**config.mk**
```make
export PLATFORM = asap7
export DESIGN_NAME = snes_dejitter_ctrl
export DESIGN_NICKNAME = d
export VERILOG_FILES = /design/src/rtl/snes_dejitter_ctrl.sv
export SDC_FILE = /design/constraint.sdc
export NUM_CORES = 1
export LEC_CHECK = 0
export BUFFER_PORTS_ARGS = -buffer_cell BUFx4_ASAP7_75t_R
export CAP_MARGIN = 30
export CORE_UTILIZATION = 59
export CORNER = BC
export CTS_CLUSTER_SIZE = 40
export DETAILED_ROUTE_END_ITERATION = 8
export GPL_ROUTABILITY_DRIVEN = 1
export GPL_TIMING_DRIVEN = 0
export PLACE_DENSITY = 0.81
export SLEW_MARGIN = 10
export SYNTH_ARGS = -nofsm -noshare
export SYNTH_HDL_FRONTEND = slang
export SYNTH_SLANG_ARGS = --single-unit
export TNS_END_PERCENT = 20
```
**constraint.sdc**
```tcl
# times in ps, capacitances in fF
create_clock -name CLK_i -period 285 [get_ports CLK_i]
set_input_delay 57 -clock CLK_i [delete_from_list [all_inputs] [get_ports CLK_i]]
set_output_delay 57 -clock CLK_i [all_outputs]
set_load 1 [all_outputs]
```
**src/rtl/snes_dejitter_ctrl.sv**
```systemverilog
// Line-timing and lock controller for the SNES dejitter GCLK gate.
// Optional statistics counters are enabled by defining DEJITTER_STATS_EN.
module snes_dejitter_ctrl #(
   parameter int NOM_LEN    = 1364,
   parameter int SHORT_LEN  = 1360,
   parameter int MIN_LEN    = 1024,
   parameter int GATE_CYC   = 4,
   parameter int LOCK_LINES = 8,
   parameter int ERR_MAX    = 3
) (
   input  logic        CLK_i,
   input  logic        RST_i,
   input  logic        CSYNC_i,
   input  logic        EN_i,
   output logic        GCLK_EN_o,
   output logic        CSYNC_o,
   output logic        LOCKED_o,
   output logic [10:0] LINE_LEN_o,
   output logic        SHORT_LINE_o
`ifdef DEJITTER_STATS_EN
   ,
   output logic [15:0] SHORT_CNT_o,
   output logic [7:0]  UNLOCK_CNT_o
`endif
);

   localparam logic [1:0] ST_UNLOCK = 2'd0;
   localparam logic [1:0] ST_ACQ    = 2'd1;
   localparam logic [1:0] ST_LOCK   = 2'd2;

   logic [10:0] h_cnt_q, h_cnt_d;
   logic        csync_prev_q;
   logic [2:0]  gate_cnt_q, gate_cnt_d;
   logic [1:0]  state_q, state_d;
   logic [3:0]  good_cnt_q, good_cnt_d;
   logic [2:0]  err_cnt_q, err_cnt_d;
   logic        gclk_en_q;
   logic        csync_q, csync_d;
   logic        locked_q;
   logic [10:0] line_len_q, line_len_d;
   logic        short_q;

   logic [11:0] line_len_w;
   logic        edge_w, is_nom_w, is_short_w, is_good_w, timeout_w, trigger_w;

   assign line_len_w = {1'b0, h_cnt_q} + 12'd1;
   // Falling edges before MIN_LEN are equalization/serration pulses, not line starts.
   assign edge_w     = csync_prev_q & ~CSYNC_i & (h_cnt_q >= 11'(MIN_LEN));
   assign is_nom_w   = (line_len_w == 12'(NOM_LEN));
   assign is_short_w = (line_len_w == 12'(SHORT_LEN));
   assign is_good_w  = is_nom_w | is_short_w;
   assign timeout_w  = ~edge_w & (h_cnt_q == 11'd2046);
   assign trigger_w  = edge_w & is_short_w & (state_q == ST_LOCK) & EN_i;

   always_comb begin
      state_d    = state_q;
      good_cnt_d = good_cnt_q;
      err_cnt_d  = err_cnt_q;
      case (state_q)
         ST_UNLOCK: begin
            if (edge_w) begin
               state_d    = ST_ACQ;
               good_cnt_d = 4'd0;
            end
         end
         ST_ACQ: begin
            if (edge_w) begin
               if (is_good_w) begin
                  good_cnt_d = good_cnt_q + 4'd1;
                  if (good_cnt_q + 4'd1 == 4'(LOCK_LINES)) begin
                     state_d   = ST_LOCK;
                     err_cnt_d = 3'd0;
                  end
               end else begin
                  state_d = ST_UNLOCK;
               end
            end else if (timeout_w) begin
               state_d = ST_UNLOCK;
            end
         end
         ST_LOCK: begin
            if (edge_w) begin
               if (is_good_w) begin
                  err_cnt_d = 3'd0;
               end else begin
                  err_cnt_d = err_cnt_q + 3'd1;
                  if (err_cnt_q + 3'd1 == 3'(ERR_MAX)) state_d = ST_UNLOCK;
               end
            end else if (timeout_w) begin
               state_d = ST_UNLOCK;
            end
         end
         default: state_d = ST_UNLOCK;
      endcase
   end

   always_comb begin
      h_cnt_d = h_cnt_q;
      if (edge_w) h_cnt_d = 11'd0;
      else if (h_cnt_q != 11'd2047) h_cnt_d = h_cnt_q + 11'd1;

      gate_cnt_d = gate_cnt_q;
      if (trigger_w) gate_cnt_d = 3'(GATE_CYC);
      else if (gate_cnt_q != 3'd0) gate_cnt_d = gate_cnt_q - 3'd1;

      // Regenerated sync freezes while the window runs, delaying its falling edge.
      csync_d = csync_q;
      if (!trigger_w && gate_cnt_q <= 3'd1) csync_d = CSYNC_i;

      line_len_d = edge_w ? line_len_w[10:0] : line_len_q;
   end

   always_ff @(posedge CLK_i) begin
      if (RST_i) begin
         h_cnt_q      <= 11'd0;
         csync_prev_q <= 1'b1;
         gate_cnt_q   <= 3'd0;
         state_q      <= ST_UNLOCK;
         good_cnt_q   <= 4'd0;
         err_cnt_q    <= 3'd0;
         gclk_en_q    <= 1'b1;
         csync_q      <= 1'b1;
         locked_q     <= 1'b0;
         line_len_q   <= 11'd0;
         short_q      <= 1'b0;
      end else begin
         h_cnt_q      <= h_cnt_d;
         csync_prev_q <= CSYNC_i;
         gate_cnt_q   <= gate_cnt_d;
         state_q      <= state_d;
         good_cnt_q   <= good_cnt_d;
         err_cnt_q    <= err_cnt_d;
         gclk_en_q    <= (gate_cnt_d == 3'd0);
         csync_q      <= csync_d;
         locked_q     <= (state_d == ST_LOCK);
         line_len_q   <= line_len_d;
         short_q      <= edge_w & is_short_w;
      end
   end

   assign GCLK_EN_o    = gclk_en_q;
   assign CSYNC_o      = csync_q;
   assign LOCKED_o     = locked_q;
   assign LINE_LEN_o   = line_len_q;
   assign SHORT_LINE_o = short_q;

`ifdef DEJITTER_STATS_EN
   logic [15:0] short_cnt_q;
   logic [7:0]  unlock_cnt_q;

   always_ff @(posedge CLK_i) begin
      if (RST_i) begin
         short_cnt_q  <= 16'd0;
         unlock_cnt_q <= 8'd0;
      end else begin
         if (trigger_w && short_cnt_q != 16'hFFFF) short_cnt_q <= short_cnt_q + 16'd1;
         if (state_q == ST_LOCK && state_d == ST_UNLOCK && unlock_cnt_q != 8'hFF)
            unlock_cnt_q <= unlock_cnt_q + 8'd1;
      end
   end

   assign SHORT_CNT_o  = short_cnt_q;
   assign UNLOCK_CNT_o = unlock_cnt_q;
`endif

endmodule

```
# --- Word level (Yosys, flattened, before mapping) ---
# Cells that the tools add are included.
word_totals:
  regBits: 39
  word_cells: 72
  input_bits: 4
  mem_bits_rw: 0
  romBits: 0
  memories: 0
  output_inout_bits: 15
  latch_bits: 0
op_classes:
  bitwise: 9
  magnitude_cmp: 2
  n_mux: 21
  n_reduce_logical: 10
  n_eq_ne: 14
  n_mul: 0
  n_div: 0
  add_sub_neg: 5
  n_shift: 0
ops:
  columns: ["op", "n"]
  rows:
  - ["12-bit by 11-bit equality test with 1-bit output, second input constant", 2]
  - ["3-bit two-way mux", 7]
  - ["2-bit two-way mux", 8]
  - ["11-bit by 1-bit adder with 12-bit output, second input constant", 1]
  - ["4-bit two-way mux", 3]
  - ["11-bit by 1-bit adder with 11-bit output, second input constant", 1]
  - ["11-bit equality test, second input constant", 1]
  - ["11-bit >= comparator, second input constant", 1]
  - ["11-bit != test, second input constant", 1]
  - ["2-bit != test, second input constant", 5]
  - ["4-bit one-hot mux with 2 select lines", 1]
  - ["1-bit AND", 6]
  - ["2-bit one-hot mux with 3 select lines", 1]
  - ["3-bit one-hot mux with 2 select lines", 1]
  - ["5-bit AND reduction", 1]
  - ["4-bit by 1-bit adder with 4-bit output, second input constant", 1]
  - ["2-bit equality test, second input constant", 2]
  - ["4-bit equality test, second input constant", 1]
  - ["4-bit AND reduction", 1]
  - ["2-bit nonzero test", 2]
  - ["3-bit by 1-bit adder with 3-bit output, second input constant", 1]
  - ["3-bit by 2-bit equality test with 1-bit output, second input constant", 1]
  - ["3-bit by 1-bit <= comparator with 1-bit output, second input constant", 1]
  - ["3-bit logical NOT", 1]
  - ["9 further kinds", 10]

# --- Depth between registers and ports, before layout ---
depth:
  ltp_word: 9
  depth_mapped: 8
  mapped_depth_nobuf: 5

# --- Least setup slack after synthesis ---
# OpenSTA, ideal clock, no wires.
synth_path:
  path_type: "register to register"
  from: "register h_cnt_q[2]"
  to: "register good_cnt_q[0]"
  t_required_ps: 270.0
  n_path_buf: 2
  path_stages_with_launch: 8
  setup_ps: 15.0
  path_slack_ps: 64.9
  arrival_ps: 205.1
  synth_period_minus_slack_ps: 220.1
  cell_sequence: "DFFHQNx1 -> OR4x1 -> BUFx6f -> XOR2x1 -> AND5x2 -> BUFx6f -> AND5x1 -> AO21x2"
synth_between:
  elab_chain_len: 5
  elab_cells_between_ends: 10
  cone_classes: "1 x add/sub; 1 x order compare; 5 x eq/ne; 2 x bitwise; 1 x reduce/logical"
synth_rtl:
  columns: ["item", "line", "rtl"]
  rows:
  - ["start: declaration", "31", "logic [10:0] h_cnt_q, h_cnt_d;"]
  - ["start signal: assignment", "127", "h_cnt_q <= h_cnt_d;"]
  - ["11-bit by 1-bit adder with 12-bit output", "46", "assign line_len_w = {1'b0, h_cnt_q} + 12'd1;"]
  - ["12-bit by 11-bit equality test with 1-bit output, on equally long branches", "49, 50", null]
  - ["1-bit bitwise OR", "51", "assign is_good_w = is_nom_w | is_short_w;"]
  - ["2-bit != test (no line)", null, null]
  - ["4-bit AND reduction (no line) *", null, null]
  - ["end signal: assignment", "131", "good_cnt_q <= good_cnt_d;"]
  - ["end: declaration", "35", "logic [3:0] good_cnt_q, good_cnt_d;"]
# Every way passes the cells marked *; elsewhere a longest branch is shown, timed or not.
# A chain may end at the register's enable or synchronous reset.

# --- Worst setup path in the final report ---
# Ends and elaborated chain as after synthesis.

==> impl_summary.txt <==
----------------------------------------------------
[Status]
  Status ... finished clean

[Clocking]
  Resized cells post-CTS ... 0
  Clock-pin transition on the worst setup and hold timing paths ... 27 ps
  Clock sink count ... 38
  Post-CTS setup repair buffer count ... 0
  Buffer cell driving the clock tree root ... BUFx2
  Clock tree from TritonCTS ... done
  Number of buffers inserted during clock tree synthesis ... 5
  Clock latency on the worst-skew pair ... 40 ps
  Hold Buf Count CTS ... 0
  Total number of H-tree levels ... 2
  Maximum count of clock buffers along a single path ... 2

[Yosys]
  #FFs+latches synth ... 38
  Most numerous cell types in the synthesized netlist ... DFFHQNx1 (38), INVx1 (30), OA21x2 (16)
  Net count after synthesis ... 240
  Primary flip-flop cell chosen by synthesis mapping ... DFFHQNx1
  Number of distinct standard cells referenced by the synthesized netlist ... 32
  Library cell with the largest summed area after synthesis ... DFFHQNx1
  Share of the yosys chip area belonging to registers ... 37.0%
  Most common cell in the synthesized netlist ... DFFHQNx1
  Most area-consuming cells after synthesis ... DFFHQNx1 (37%), OA211x2 (5.8%), OA21x2 (5.4%)
  Mean instance size in the synthesized netlist ... 0.127 um2
  Cell Area, Synth ... 30.0 um2
  Async SR Flop Fraction ... 0%
  Number of instances in the synthesized netlist ... 236
  Synth warnings ... 1
  Share of the synthesized area in the top cell type ... 37.0%

[Floorplanning]
  Number of rows in the core area ... 26
  DIE WIDTH ... 9.13 um
  Die area ... 83.3 um2
  Die Y ... 9.13 um
  Initial standard-cell utilization of the core ... 60.4%
  Area of the core region ... 49.7 um2
  Top-level port count ... 19

[Min path]
  Min-Delay Path Class ... input pin to flop

[Timing]
  Crit path time final ... 234 ps
  Number of hold-slack violations in the final timing report ... 0
  Max Transition Viols Final ... 0
  Fin Setup TNS ... 0 ps
  Final setup violation count ... 0
  Clock skew after layout ... 3.92 ps
  Max-slew headroom ... 83.6%
  Fmax ... 4270 MHz
  Unrepaired setup endpoints after global routing ... no
  Actual slew at the worst max-slew pin ... 52.4 ps
  Period utilisation layout ... 82.1%

[Critical path]
  Delay of the slowest cell on the worst path ... 55 ps
  End of the critical path ... good_cnt_q[0]
  Worst R2R End ... good_cnt_q[0]
  Sum of buffers and inverters on the critical path ... 2
  Critical path data required time ... 318 ps
  Cells along the critical path ... OR4x1 > BUFx6f > XOR2x1 > AND5x2 > BUFx6f > AND5x1 > AO21x2
  Cell with the largest stage delay on the worst path ... DFFHQNx1
  Critical path endpoint category ... flop
  Critical path depth ... 7
  Critical Path Most Common Cell ... BUFx6f
  Worst endpoint data arrival time ... 267 ps
  Type of the worst setup path ... flop to flop
  Worst setup slack for register-to-register paths ... 51 ps
  Worst flop-to-flop path startpoint ... h_cnt_q[2]
  Crit path max fanout ... 10
  Worst r2r path cells ... 7
  Cell family contributing the most delay on the critical path ... simple AND/OR/NAND/NOR gates
  Critical path launch point ... h_cnt_q[2]
  Kind of start point of the critical path ... flop

[Detailed routing]
  Count of nets left with antenna violations after detail routing ... 0
  Routed WL per cell ... 1.63 um
  Number of vias after detailed routing ... 2144
  M4 routed WL ... 41 um
  Count of TritonRoute iterations in the first routing pass ... 3
  First DRT Iteration DRCs ... 27
  Average via count per standard cell ... 6.83
  DRC Markers ... 0
  Routed wire length ... 513 um
  Length of routed M3 wiring ... 241 um
  M2 WL ... 220 um

[Power]
  Overall power after layout ... 0.354 mW
  LEAKAGE ... 22.8 nW
  Maximum ir drop on the vdd rail ... 0.00231 V
  Pwr per Cell Area ... 10400 nW/um2

[Layout]
  ANT cells ... 0
  Area growth from synthesis to layout ... 13.8%
  Net count reported at finish ... 265
  Share of layout cells above drive strength 1 ... 37.8%

[Global route]
  Via count of the first global-routing pass ... 1937
  Overall routing resource usage ... 7.80%
  Wire length of the first global-routing pass ... 862 um
  Sum of overflow across all layers after global routing ... 0
  Largest net degree at the start of global routing ... 12

[Place]
  Number of input and output port buffers inserted ... 18
  Dpl hpwl ... 381 um
  Final GP Congestion ... 0.552

[Run]
  Max-capacitance violation count ... 0

----------------------------------------------------
==> worst min path at each step <==
stage | startpoint | endpoint | slack (ps) | cells after the start
floorplan | gate_cnt_q[0] | gate_cnt_q[0] | 44 | 1
global placement | gate_cnt_q[0] | gate_cnt_q[0] | 45 | 1
detailed placement | gate_cnt_q[0] | gate_cnt_q[0] | 45 | 1
CTS | RST_i | csync_prev_q | 37 | 2
global route | RST_i | csync_prev_q | 35 | 2
finish | RST_i | csync_prev_q | 37 | 2
==> worst register-to-register path, stage delays in order (launching register included) <==
cell      delay [ps]
DFFHQNx1          55
OR4x1             34
BUFx6f            18
XOR2x1            21
AND5x2            36
BUFx6f            18
AND5x1            32
AO21x2            13
==> area by class of cell <==
cell class	count	area [um2]
tap	52	1.52
multi-input combinational	152	16.1
clock buffer	8	0.787
fill	283	15.5
inverter	30	1.31
timing repair buffer	18	1.84
buffer	16	1.47
sequential	38	11.1
==> registers in the layout, indices dropped and copies added (netlist names), 3 cells and up <==
signal / count
LINE_LEN_o: 11
err_cnt_q: 3
gate_cnt_q: 3
good_cnt_q: 4
h_cnt_q: 11
==> layout by cell type, fill, tap and decap left out, drive strengths merged <==
| master | count |
|---|---|
| BUF | 42 |
| DFFHQN | 38 |
| INV | 30 |
| OA21 | 16 |
| OA211 | 15 |
| NAND2 | 13 |
| AND3 | 13 |
| AND2 | 12 |
| AO21 | 11 |
| OR4 | 9 |
| OR3 | 8 |
| NOR2 | 7 |
| AND5 | 7 |
| OAI21 | 6 |
| AND4 | 6 |
| OR5 | 5 |
| OR2 | 5 |
| AOI21 | 5 |
| XOR2 | 4 |
| NOR3 | 3 |
| XNOR2 | 3 |
| NAND3 | 2 |
| AO22 | 1 |
| AOI211 | 1 |
==> logic make-up (layout without fill, tap and decap cells) <==
group | Yosys count | in the layout | share of synthesized area [%]
and+or+nand+nor | 90 | 90 | 30.1
AOI/OAI and AO/OA | 55 | 55 | 19.8
buffers and inverters | 46 | 72 | 9.29
xor gates and xnor gates | 7 | 7 | 3.84
DFF | 38 | 38 | 37.0
==> power by group <==
group / internal [mW] / switching, mW / total (mW)
Clock: 0.0602 / 0.0678 / 0.128
Combinational: 0.0112 / 0.0111 / 0.0223
Sequential: 0.202 / 0.00166 / 0.203
==> metal layers <==
layer  GRT usage [%]  part of all wire [%]
M7                 0                     0
M6                 0                     0
M5              2.05                   1.9
M4              2.35                   8.0
M3              14.6                    47
M2              19.0                    43
==> through the flow <==
stage	cells	hold slack (ps)	utilization, %	area [um2]	setup WS [ps]
finish	314	37.4	68.7	34.1	51.0
global route	314	35.3	68.7	34.1	46.1
CTS	314	37.0	68.7	34.1	53.3
detailed placement	306	45.4	67.1	33.3	52.6
global placement	306	45.1	67.1	33.3	52.4
floorplan	236	43.8	-	30.0	64.9
No activity file was read; power rests on OpenSTA's default activity.
